## src/rtl/game_pkg.sv

```systemverilog
// Shared types for the jetpack runner: externally visible game state,
// the controller's internal FSM encoding and the difficulty ceiling.
package game_pkg;

    typedef enum logic [1:0] {
        GS_MENU = 2'b00,
        GS_PLAY = 2'b01,
        GS_OVER = 2'b10
    } game_state_t;

    typedef enum logic [1:0] {
        ST_MENU = 2'b00,
        ST_PLAY = 2'b01,
        ST_HOLD = 2'b10,
        ST_OVER = 2'b11
    } fsm_state_t;

    localparam int unsigned LEVEL_MAX = 3;

    // HOLD and OVER look identical to downstream blocks.
    function automatic game_state_t to_game_state(input fsm_state_t st);
        case (st)
            ST_PLAY:          return GS_PLAY;
            ST_HOLD, ST_OVER: return GS_OVER;
            default:          return GS_MENU;
        endcase
    endfunction

endpackage

```

## src/rtl/score_counter.sv

```systemverilog
// Distance score: divides frame ticks by SCORE_DIV and counts points,
// saturating at all-ones.
module score_counter import game_pkg::*; #(
    parameter int unsigned SCORE_W   = 16,
    parameter int unsigned SCORE_DIV = 4
) (
    input  logic               clk,
    input  logic               clear,
    input  logic               enable,
    input  logic               frame_tick,
    output logic [SCORE_W-1:0] score
);

    localparam int unsigned DIV_W = (SCORE_DIV > 1) ? $clog2(SCORE_DIV) : 1;

    logic [DIV_W-1:0] div_cnt;

    always_ff @(posedge clk) begin
        if (clear) begin
            div_cnt <= '0;
            score   <= '0;
        end else if (enable && frame_tick) begin
            if (div_cnt == DIV_W'(SCORE_DIV - 1)) begin
                div_cnt <= '0;
                if (score != '1)
                    score <= score + 1'b1;
            end else begin
                div_cnt <= div_cnt + 1'b1;
            end
        end
    end

endmodule

```

## src/rtl/game_controller.sv

```systemverilog
// Top-level game sequencer: start/collision FSM with post-death lockout,
// session high score and difficulty level.
module game_controller import game_pkg::*; #(
    parameter int unsigned SCORE_W        = 16,
    parameter int unsigned SCORE_DIV      = 4,
    parameter int unsigned LOCKOUT_FRAMES = 60,
    parameter int unsigned LEVEL_SHIFT    = 8
) (
    input  logic               clk,
    input  logic               reset,
    input  logic               start,
    input  logic               frame_tick,
    input  logic               hit,
    output logic [1:0]         game_state,
    output logic [SCORE_W-1:0] score,
    output logic [SCORE_W-1:0] high_score,
    output logic [1:0]         level,
    output logic               new_high,
    output logic               run_start
);

    localparam int unsigned LOCK_W = $clog2(LOCKOUT_FRAMES + 1);

    fsm_state_t         state;
    fsm_state_t         state_next;
    logic               start_q;
    logic               press;
    logic               launch;
    logic               score_clear;
    logic               score_en;
    logic [LOCK_W-1:0]  lock_cnt;
    logic [SCORE_W-1:0] level_raw;

    assign press       = start & ~start_q;
    assign score_clear = reset | launch;
    // A hit on a scoring tick must not add a point.
    assign score_en    = (state == ST_PLAY) && !hit;

    always_comb begin
        state_next = state;
        launch     = 1'b0;
        case (state)
            ST_MENU, ST_OVER: begin
                if (press) begin
                    state_next = ST_PLAY;
                    launch     = 1'b1;
                end
            end
            ST_PLAY: begin
                if (hit)
                    state_next = ST_HOLD;
            end
            ST_HOLD: begin
                if (frame_tick && lock_cnt == LOCK_W'(1))
                    state_next = ST_OVER;
            end
            default: state_next = ST_MENU;
        endcase
    end

    always_ff @(posedge clk) begin
        if (reset) begin
            state      <= ST_MENU;
            game_state <= GS_MENU;
            start_q    <= 1'b0;
            lock_cnt   <= '0;
            high_score <= '0;
            new_high   <= 1'b0;
            run_start  <= 1'b0;
        end else begin
            state      <= state_next;
            game_state <= to_game_state(state_next);
            start_q    <= start;
            run_start  <= launch;
            if (launch)
                new_high <= 1'b0;
            if (state == ST_PLAY && hit) begin
                lock_cnt <= LOCK_W'(LOCKOUT_FRAMES);
                if (score > high_score) begin
                    high_score <= score;
                    new_high   <= 1'b1;
                end
            end else if (state == ST_HOLD && frame_tick) begin
                lock_cnt <= lock_cnt - 1'b1;
            end
        end
    end

    score_counter #(
        .SCORE_W   (SCORE_W),
        .SCORE_DIV (SCORE_DIV)
    ) u_score (
        .clk        (clk),
        .clear      (score_clear),
        .enable     (score_en),
        .frame_tick (frame_tick),
        .score      (score)
    );

    always_comb begin
        level_raw = score >> LEVEL_SHIFT;
        level     = (level_raw >= SCORE_W'(LEVEL_MAX)) ? 2'(LEVEL_MAX) : level_raw[1:0];
    end

endmodule
```

## config.mk

```make
export PLATFORM = asap7
export DESIGN_NAME = game_controller
export DESIGN_NICKNAME = d
export VERILOG_FILES = /design/src/rtl/game_pkg.sv /design/src/rtl/score_counter.sv /design/src/rtl/game_controller.sv
export SDC_FILE = /design/constraint.sdc
export NUM_CORES = 1
export LEC_CHECK = 0
export ABC_AREA = 0
export BUFFER_PORTS_ARGS = -buffer_cell BUFx2_ASAP7_75t_R
export CAP_MARGIN = 15
export CORE_MARGIN = 3
export CORE_UTILIZATION = 41
export CORNER = WC
export DETAILED_ROUTE_END_ITERATION = 16
export HOLD_SLACK_MARGIN = 5.0
export PLACE_DENSITY_LB_ADDON = 0.12
export SETUP_SLACK_MARGIN = 2.0
export SKIP_CTS_REPAIR_TIMING = 1
export SYNTH_ARGS = -nofsm -noshare
export SYNTH_HDL_FRONTEND = slang
export SYNTH_SLANG_ARGS = --single-unit
```

## constraint.sdc

```tcl
# times in ps, capacitances in fF
create_clock -name clk -period 710 [get_ports clk]
set_input_delay 142 -clock clk [delete_from_list [all_inputs] [get_ports clk]]
set_output_delay 142 -clock clk [all_outputs]
set_load 1 [all_outputs]
```

==> out/metrics.yaml, run 1 <==
grt_overflow: 0
vias: 2486
final-hold-violation-count: 0
max_slew_margin: 0.299
rsz0062_at_grt: "false"
worstRegToRegCells: 7
ys_ff_latch: 47
worstSetupPathType: "reg -> reg"
use_m2: 0.0784
finalCritPeriodShare: 0.870
grt_max_degree: 23
synth-compound-area-share: 0.183
setup.worst_path.end: "high_score[1]$_SDFFE_PP0P_"
die_y_um: 15.5
r2r_slack_ps: 92
max_cap_viol_count: 0
clockBufferDepth: 2
synthArstFlopShare: 0
irDropWorstVdd_mv: 1.34
r2r_end: "high_score[1]$_SDFFE_PP0P_"
outcome: "completed"
final_nets: 317
max_freq_ghz: 1.62
cts_tree: "built"
fin_util: 0.466
synth_adder_area_share: 0.00704
remaining_drc_errors: 0
finalSetupViolations: 0
report.final.slew_viol_count: 0
port_buffers: 42
synth.cell_area_um2: 37.3
startpoint_type: "register"
dpl_cell_area_um2: 40.0
cp-end-kind: "register"
cts_num_sinks: 47
grt_pass1_wl_um: 1210
ys.flop_type: "DFFHQNx1"
whs_ps: 80.2
synth.distinct_cells: 31
hp-class: "in -> reg"
wl_um: 786
cp-startpoint: "u_score.score[14]$_SDFFE_PP0P_"
cts-buffers-inserted: 5
initial_core_util: 0.427
synthSimpleGateAreaFrac: 0.229
gp_congestion: 0.545
tns_ps: 0
arrival_ps: 677
worst_slew_pin_slew_ps: 224
cp_max_fo: 17
synth_fp_nets: 297
grt_most_used_layer: "M2"
r2r-start: "u_score.score[14]$_SDFFE_PP0P_"
power_per_cell_area_mw_per_mm2: 3790
drtPass1Iterations: 4
final_layout_size_suffix_gt1_frac: 0.396
fp-row-count: 34
die-area_um2: 241
clk_pin_slew_worst_paths_ps: 65
synth_area_per_cell_um2: 0.128
wl_per_cell_um: 2.06
leakage_nw: 579
drtAntennaViolNets: 0
avgViaCountPerCell: 6.52
diodes: 0
syn2layout_area_growth_pct: 9.11
grt_use_total: 0.0383
fin_skew_ps: 10.1
clk_latency_ps: 83
fin_crit_ps: 618
stdcell_area_um2: 40.7
critical_path_required_ps: 769
synth-seq-area-share: 0.368
synthCells: 292
die_x_um: 15.5
core_um2: 87.2
cts_root_buf: "BUFx2"
yosys_warnings: 1
htree_num_levels: 2
use_m3: 0.0771
drtIter0Drc: 76
use_m4: 0.0216
io_pins: 43
synth_xor_area_frac: 0.0989
grt_pass1_vias: 2266
synth_comb_area_leader: "simple AND/OR/NAND/NOR gates"
fin_total_pwr_mw: 0.154
fillers: 475
place_hpwl_um: 610
-- flip-flops by register name, indices dropped and copies added, names as in the netlist --
name,count
new_high,1
u_score.score,16
game_state,2
start_q,1
state,2
run_start,1
lock_cnt,6
high_score,16
u_score.div_cnt,2
-- worst min-delay path by stage --
stage,slack (ps),cells after the start,start,end
after CTS,78,2,reset,high_score[2]$_SDFFE_PP0P_
after floorplan,91,1,u_score.div_cnt[1]$_SDFFE_PP0P_,u_score.div_cnt[1]$_SDFFE_PP0P_
after detailed placement,96,2,u_score.div_cnt[0]$_SDFFE_PP0P_,u_score.div_cnt[0]$_SDFFE_PP0P_
after global routing,74,2,reset,high_score[2]$_SDFFE_PP0P_
after global placement,95,2,u_score.div_cnt[0]$_SDFFE_PP0P_,u_score.div_cnt[0]$_SDFFE_PP0P_
final,80,2,reset,high_score[2]$_SDFFE_PP0P_
-- cell usage in the layout, fill, tap and decap left out, drive strengths merged, types with 7 or more instances in the layout --
cell    Yosys  routed
DFFHQN     47      47
BUF        29      50
OAI21       7       7
NAND2      11      11
OR3        25      25
OA211      19      19
AND2       13      13
INV        43      43
XNOR2      17      17
OA21       12      12
AND3       19      19
-- cell families (layout without fill, tap and decap cells) --
| logic type | after synthesis | after routing |
|---|---|---|
| simple gates | 91 | 91 |
| compound gates | 57 | 57 |
| buf+inv | 72 | 93 |
| fa+ha+maj | 2 | 2 |
| xor+xnor | 23 | 23 |
| flops | 47 | 47 |
-- final cells by class --
type | instances | area [um^2] | area share
timing repair buffer | 42 | 3.06 | 0.0753
tap | 68 | 1.98 | 0.0487
multi-input combinational | 173 | 19.3 | 0.475
inverter | 43 | 1.90 | 0.0466
sequential | 47 | 13.7 | 0.337
clock buffer | 8 | 0.714 | 0.0176
-- power breakdown --
part	switching [mW]	internal (mW)
clock network	0.0190	0.0124
logic	0.0234	0.0253
registers	0.00389	0.0695
-- critical path, stage by stage (launching register included) --
cell and delay (ps):
DFFHQNx1 129, XOR2x2 60, OR4x1 62, OR4x1 66
AND3x1 31, AO21x2 66, NOR2x1 105, OA211x2 72
-- metrics by stage --
| step | setup WS [ps] | cells |
|---|---|---|
| after floorplan | 162 | 292 |
| after global placement | 113 | 373 |
| after detailed placement | 109 | 373 |
| after CTS | 94.3 | 381 |
| after global routing | 71.1 | 381 |
| final | 92.1 | 381 |
-- cell usage after synthesis (4+ instances only) --
cell      number  area [um^2]
AND2x2        13         1.14
NAND2x1       11        0.962
INVx1         42         1.84
DFFHQNx1      47         13.7
XOR2x2         6        0.962
AO22x1         4        0.525
AOI22x1        4        0.583
OA21x2        12         1.22
XNOR2x2       17         2.73
AO221x1        4        0.583
AND3x1        19         1.66
OR3x1         25         2.19
NOR2x1         6        0.525
OR4x1          6        0.612
BUFx2         14         1.02
OA211x2       19         2.22
OAI21x1        7        0.816
BUFx3         14         1.22
-- metal layers --
metal	share of wire	up-vias	wire [um]
M7	0	-	0
M6	0	0	0
M2	0.39	1322	305
M4	0.099	30	78
M3	0.49	119	382
M5	0.024	0	19
M1	-	1015	-
Note: power is estimated with default switching activity, not from simulation.
==> inputs of run 2 (changes only) <==
--- a/config.mk
+++ b/config.mk
@@ -9,7 +9,7 @@
 export BUFFER_PORTS_ARGS = -buffer_cell BUFx2_ASAP7_75t_R
 export CAP_MARGIN = 15
 export CORE_MARGIN = 3
-export CORE_UTILIZATION = 41
+export CORE_UTILIZATION = 25
 export CORNER = WC
 export DETAILED_ROUTE_END_ITERATION = 16
 export HOLD_SLACK_MARGIN = 5.0
==> run 2 against run 1 <==
Against the previous run:
- utilization decreased by 17 points
- routed wire length increased by 15%
- critical path type unchanged
- non-clock buffer count unchanged
- largest power group unchanged
- largest cell class unchanged
- hold slack got worse by 1.8 ps
- clock power increased by 79%
- sequential share of layout area decreased by 1.1 points
- die area increased by 37%
==> out/metrics.yaml, run 2 (synthesis gave the netlist of run 1 again) <==
gp_congestion: 0.510  # -6.4%
stdcell_area_um2: 42.0  # +3.4%
remaining_drc_errors: 0  # unchanged
avgViaCountPerCell: 6.30  # -3.4%
switchingPower_mw: 0.0512  # +11%
worst_slew_pin_slew_ps: 228  # +3.97 ps
worstHoldStart: "reset"
clk_pin_slew_worst_paths_ps: 48  # -18 ps
hp-class: "in -> reg"
irDropWorstVdd_mv: 1.03  # -23%
report.final.slew_viol_count: 0  # unchanged
grt_max_degree: 23  # unchanged
max_freq_ghz: 1.60  # -1.4%
fin_util: 0.291  # -0.175
clk_latency_ps: 89  # +6 ps
power_per_cell_area_mw_per_mm2: 4270  # +13%
core_um2: 144  # +65%
max_cap_viol_count: 0  # unchanged
rsz0062_at_grt: "false"
r2r_slack_ps: 83  # -9 ps
cts_tree: "built"
finalCritPeriodShare: 0.883  # +0.0123
cts-buffers-inserted: 5  # unchanged
wl_per_cell_um: 2.26  # +9.4%
critical_path_required_ps: 777  # +8 ps
tns_ps: 0  # unchanged
outcome: "completed"
leakage_nw: 598  # +3.3%
grt_pass1_wl_um: 1380  # +14%
cts_num_sinks: 47  # unchanged
whs_ps: 78.3  # -1.83 ps
intPower_mw: 0.128  # +19%
vias: 2528  # +1.7%
power_frac_seq: 0.409  # -0.068
worstSetupPathType: "reg -> reg"
syn2layout_area_growth_pct: 12.8
grt_pass1_vias: 2404  # +6.1%
die-area_um2: 332  # +37%
die_y_um: 18.2  # +17%
r2r-start: "u_score.score[14]$_SDFFE_PP0P_"
clockBufferDepth: 2  # unchanged
diodes: 0  # unchanged
max_slew_margin: 0.286  # -0.0124
final_nets: 317  # unchanged
switching_share: 0.285  # -0.0150
final_layout_size_suffix_gt1_frac: 0.396  # unchanged
cts_root_buf: "BUFx4"
die_x_um: 18.2  # +17%
final-hold-violation-count: 0  # unchanged
fillers: 710  # +49%
drtAntennaViolNets: 0  # unchanged
drtPass1Iterations: 4  # unchanged
port_buffers: 42  # unchanged
startpoint_type: "register"
fin_skew_ps: 7.72  # -2.36 ps
clock_power_share: 0.312  # +0.108
place_hpwl_um: 683  # +12%
reg.largest.list: "high_score x16, u_score.score x16, lock_cnt x6"
cp-startpoint: "u_score.score[14]$_SDFFE_PP0P_"
arrival_ps: 694  # +17 ps
cp_max_fo: 17  # unchanged
fp-row-count: 44  # +29%
cp-end-kind: "register"
io_pins: 43  # unchanged
initial_core_util: 0.258  # -0.169
dpl_cell_area_um2: 40.5  # +1.5%
combPwrFrac: 0.279  # -0.040
final_cell_mix: "DFFHQNx1 (47), INVx1 (42), BUFx2 (42)"
wl_um: 905  # +15%
htree_num_levels: 2  # unchanged
grt_overflow: 0  # unchanged
layout_commonest_cell: "DFFHQNx1"
pre_cts_slack_ps: 94.3  # -14.9 ps
fin_crit_ps: 627  # +8.72 ps
drtIter0Drc: 69  # -9.2%
finalWorstSetupSlack_ps: 83.3  # -8.72 ps
grt_use_total: 0.0338  # -0.00448
finalSetupViolations: 0  # unchanged
## run 2: critical path: stages (launching register included)
cell      delay (ps)
DFFHQNx1         125
XOR2x2            60
OR4x1             63
OR4x1             67
AND3x1            32
AO21x2            68
NOR2x1           110
OA211x2           73
## run 2: layer usage
| metal | vias up | global-route usage | wire length [um] |
|---|---|---|---|
| M6 | 0 | 0 | 0 |
| M2 | 1377 | 0.0714 | 369 |
| M7 | - | 0 | 0 |
| M4 | 35 | 0.0191 | 77 |
| M5 | 0 | 0.0115 | 43 |
| M3 | 101 | 0.0630 | 414 |
| M1 | 1015 | - | - |
## run 2: cell type report
class,count,area [um^2],area share
flip-flops and latches,47,13.7,0.326
clock inverters,1,0.117,0.00277
repair buffers,42,3.06,0.0728
well taps,88,2.57,0.0610
inverters,43,1.90,0.0451
multi-input cells,173,19.3,0.459
clock buffers,7,1.39,0.0329
## run 2: path summary, 6_finish.rpt
kind                                                   endpoint  depth (start not counted)
worst max-delay path                 high_score[3]$_SDFFE_PP0P_                          7
worst max register to register       high_score[3]$_SDFFE_PP0P_                          7
worst min-delay path                high_score[15]$_SDFFE_PP0P_                          2
worst min register to register  u_score.div_cnt[0]$_SDFFE_PP0P_                          2
## run 2: power by group through the flow
stage               combinational, mW  clock [mW]  sequential (mW)
detailed placement             0.0506           0           0.0762
finish                         0.0500      0.0561           0.0734
global placement               0.0501           0           0.0763
floorplan                      0.0460           0           0.0757
CTS                            0.0508      0.0574           0.0734
global route                   0.0533      0.0595           0.0738
## run 2: stage by stage
stage | cells | power (mW)
detailed placement | 393 | 0.127
finish | 401 | 0.179
CTS | 401 | 0.182
global route | 401 | 0.187
global placement | 393 | 0.126
floorplan | 292 | 0.122
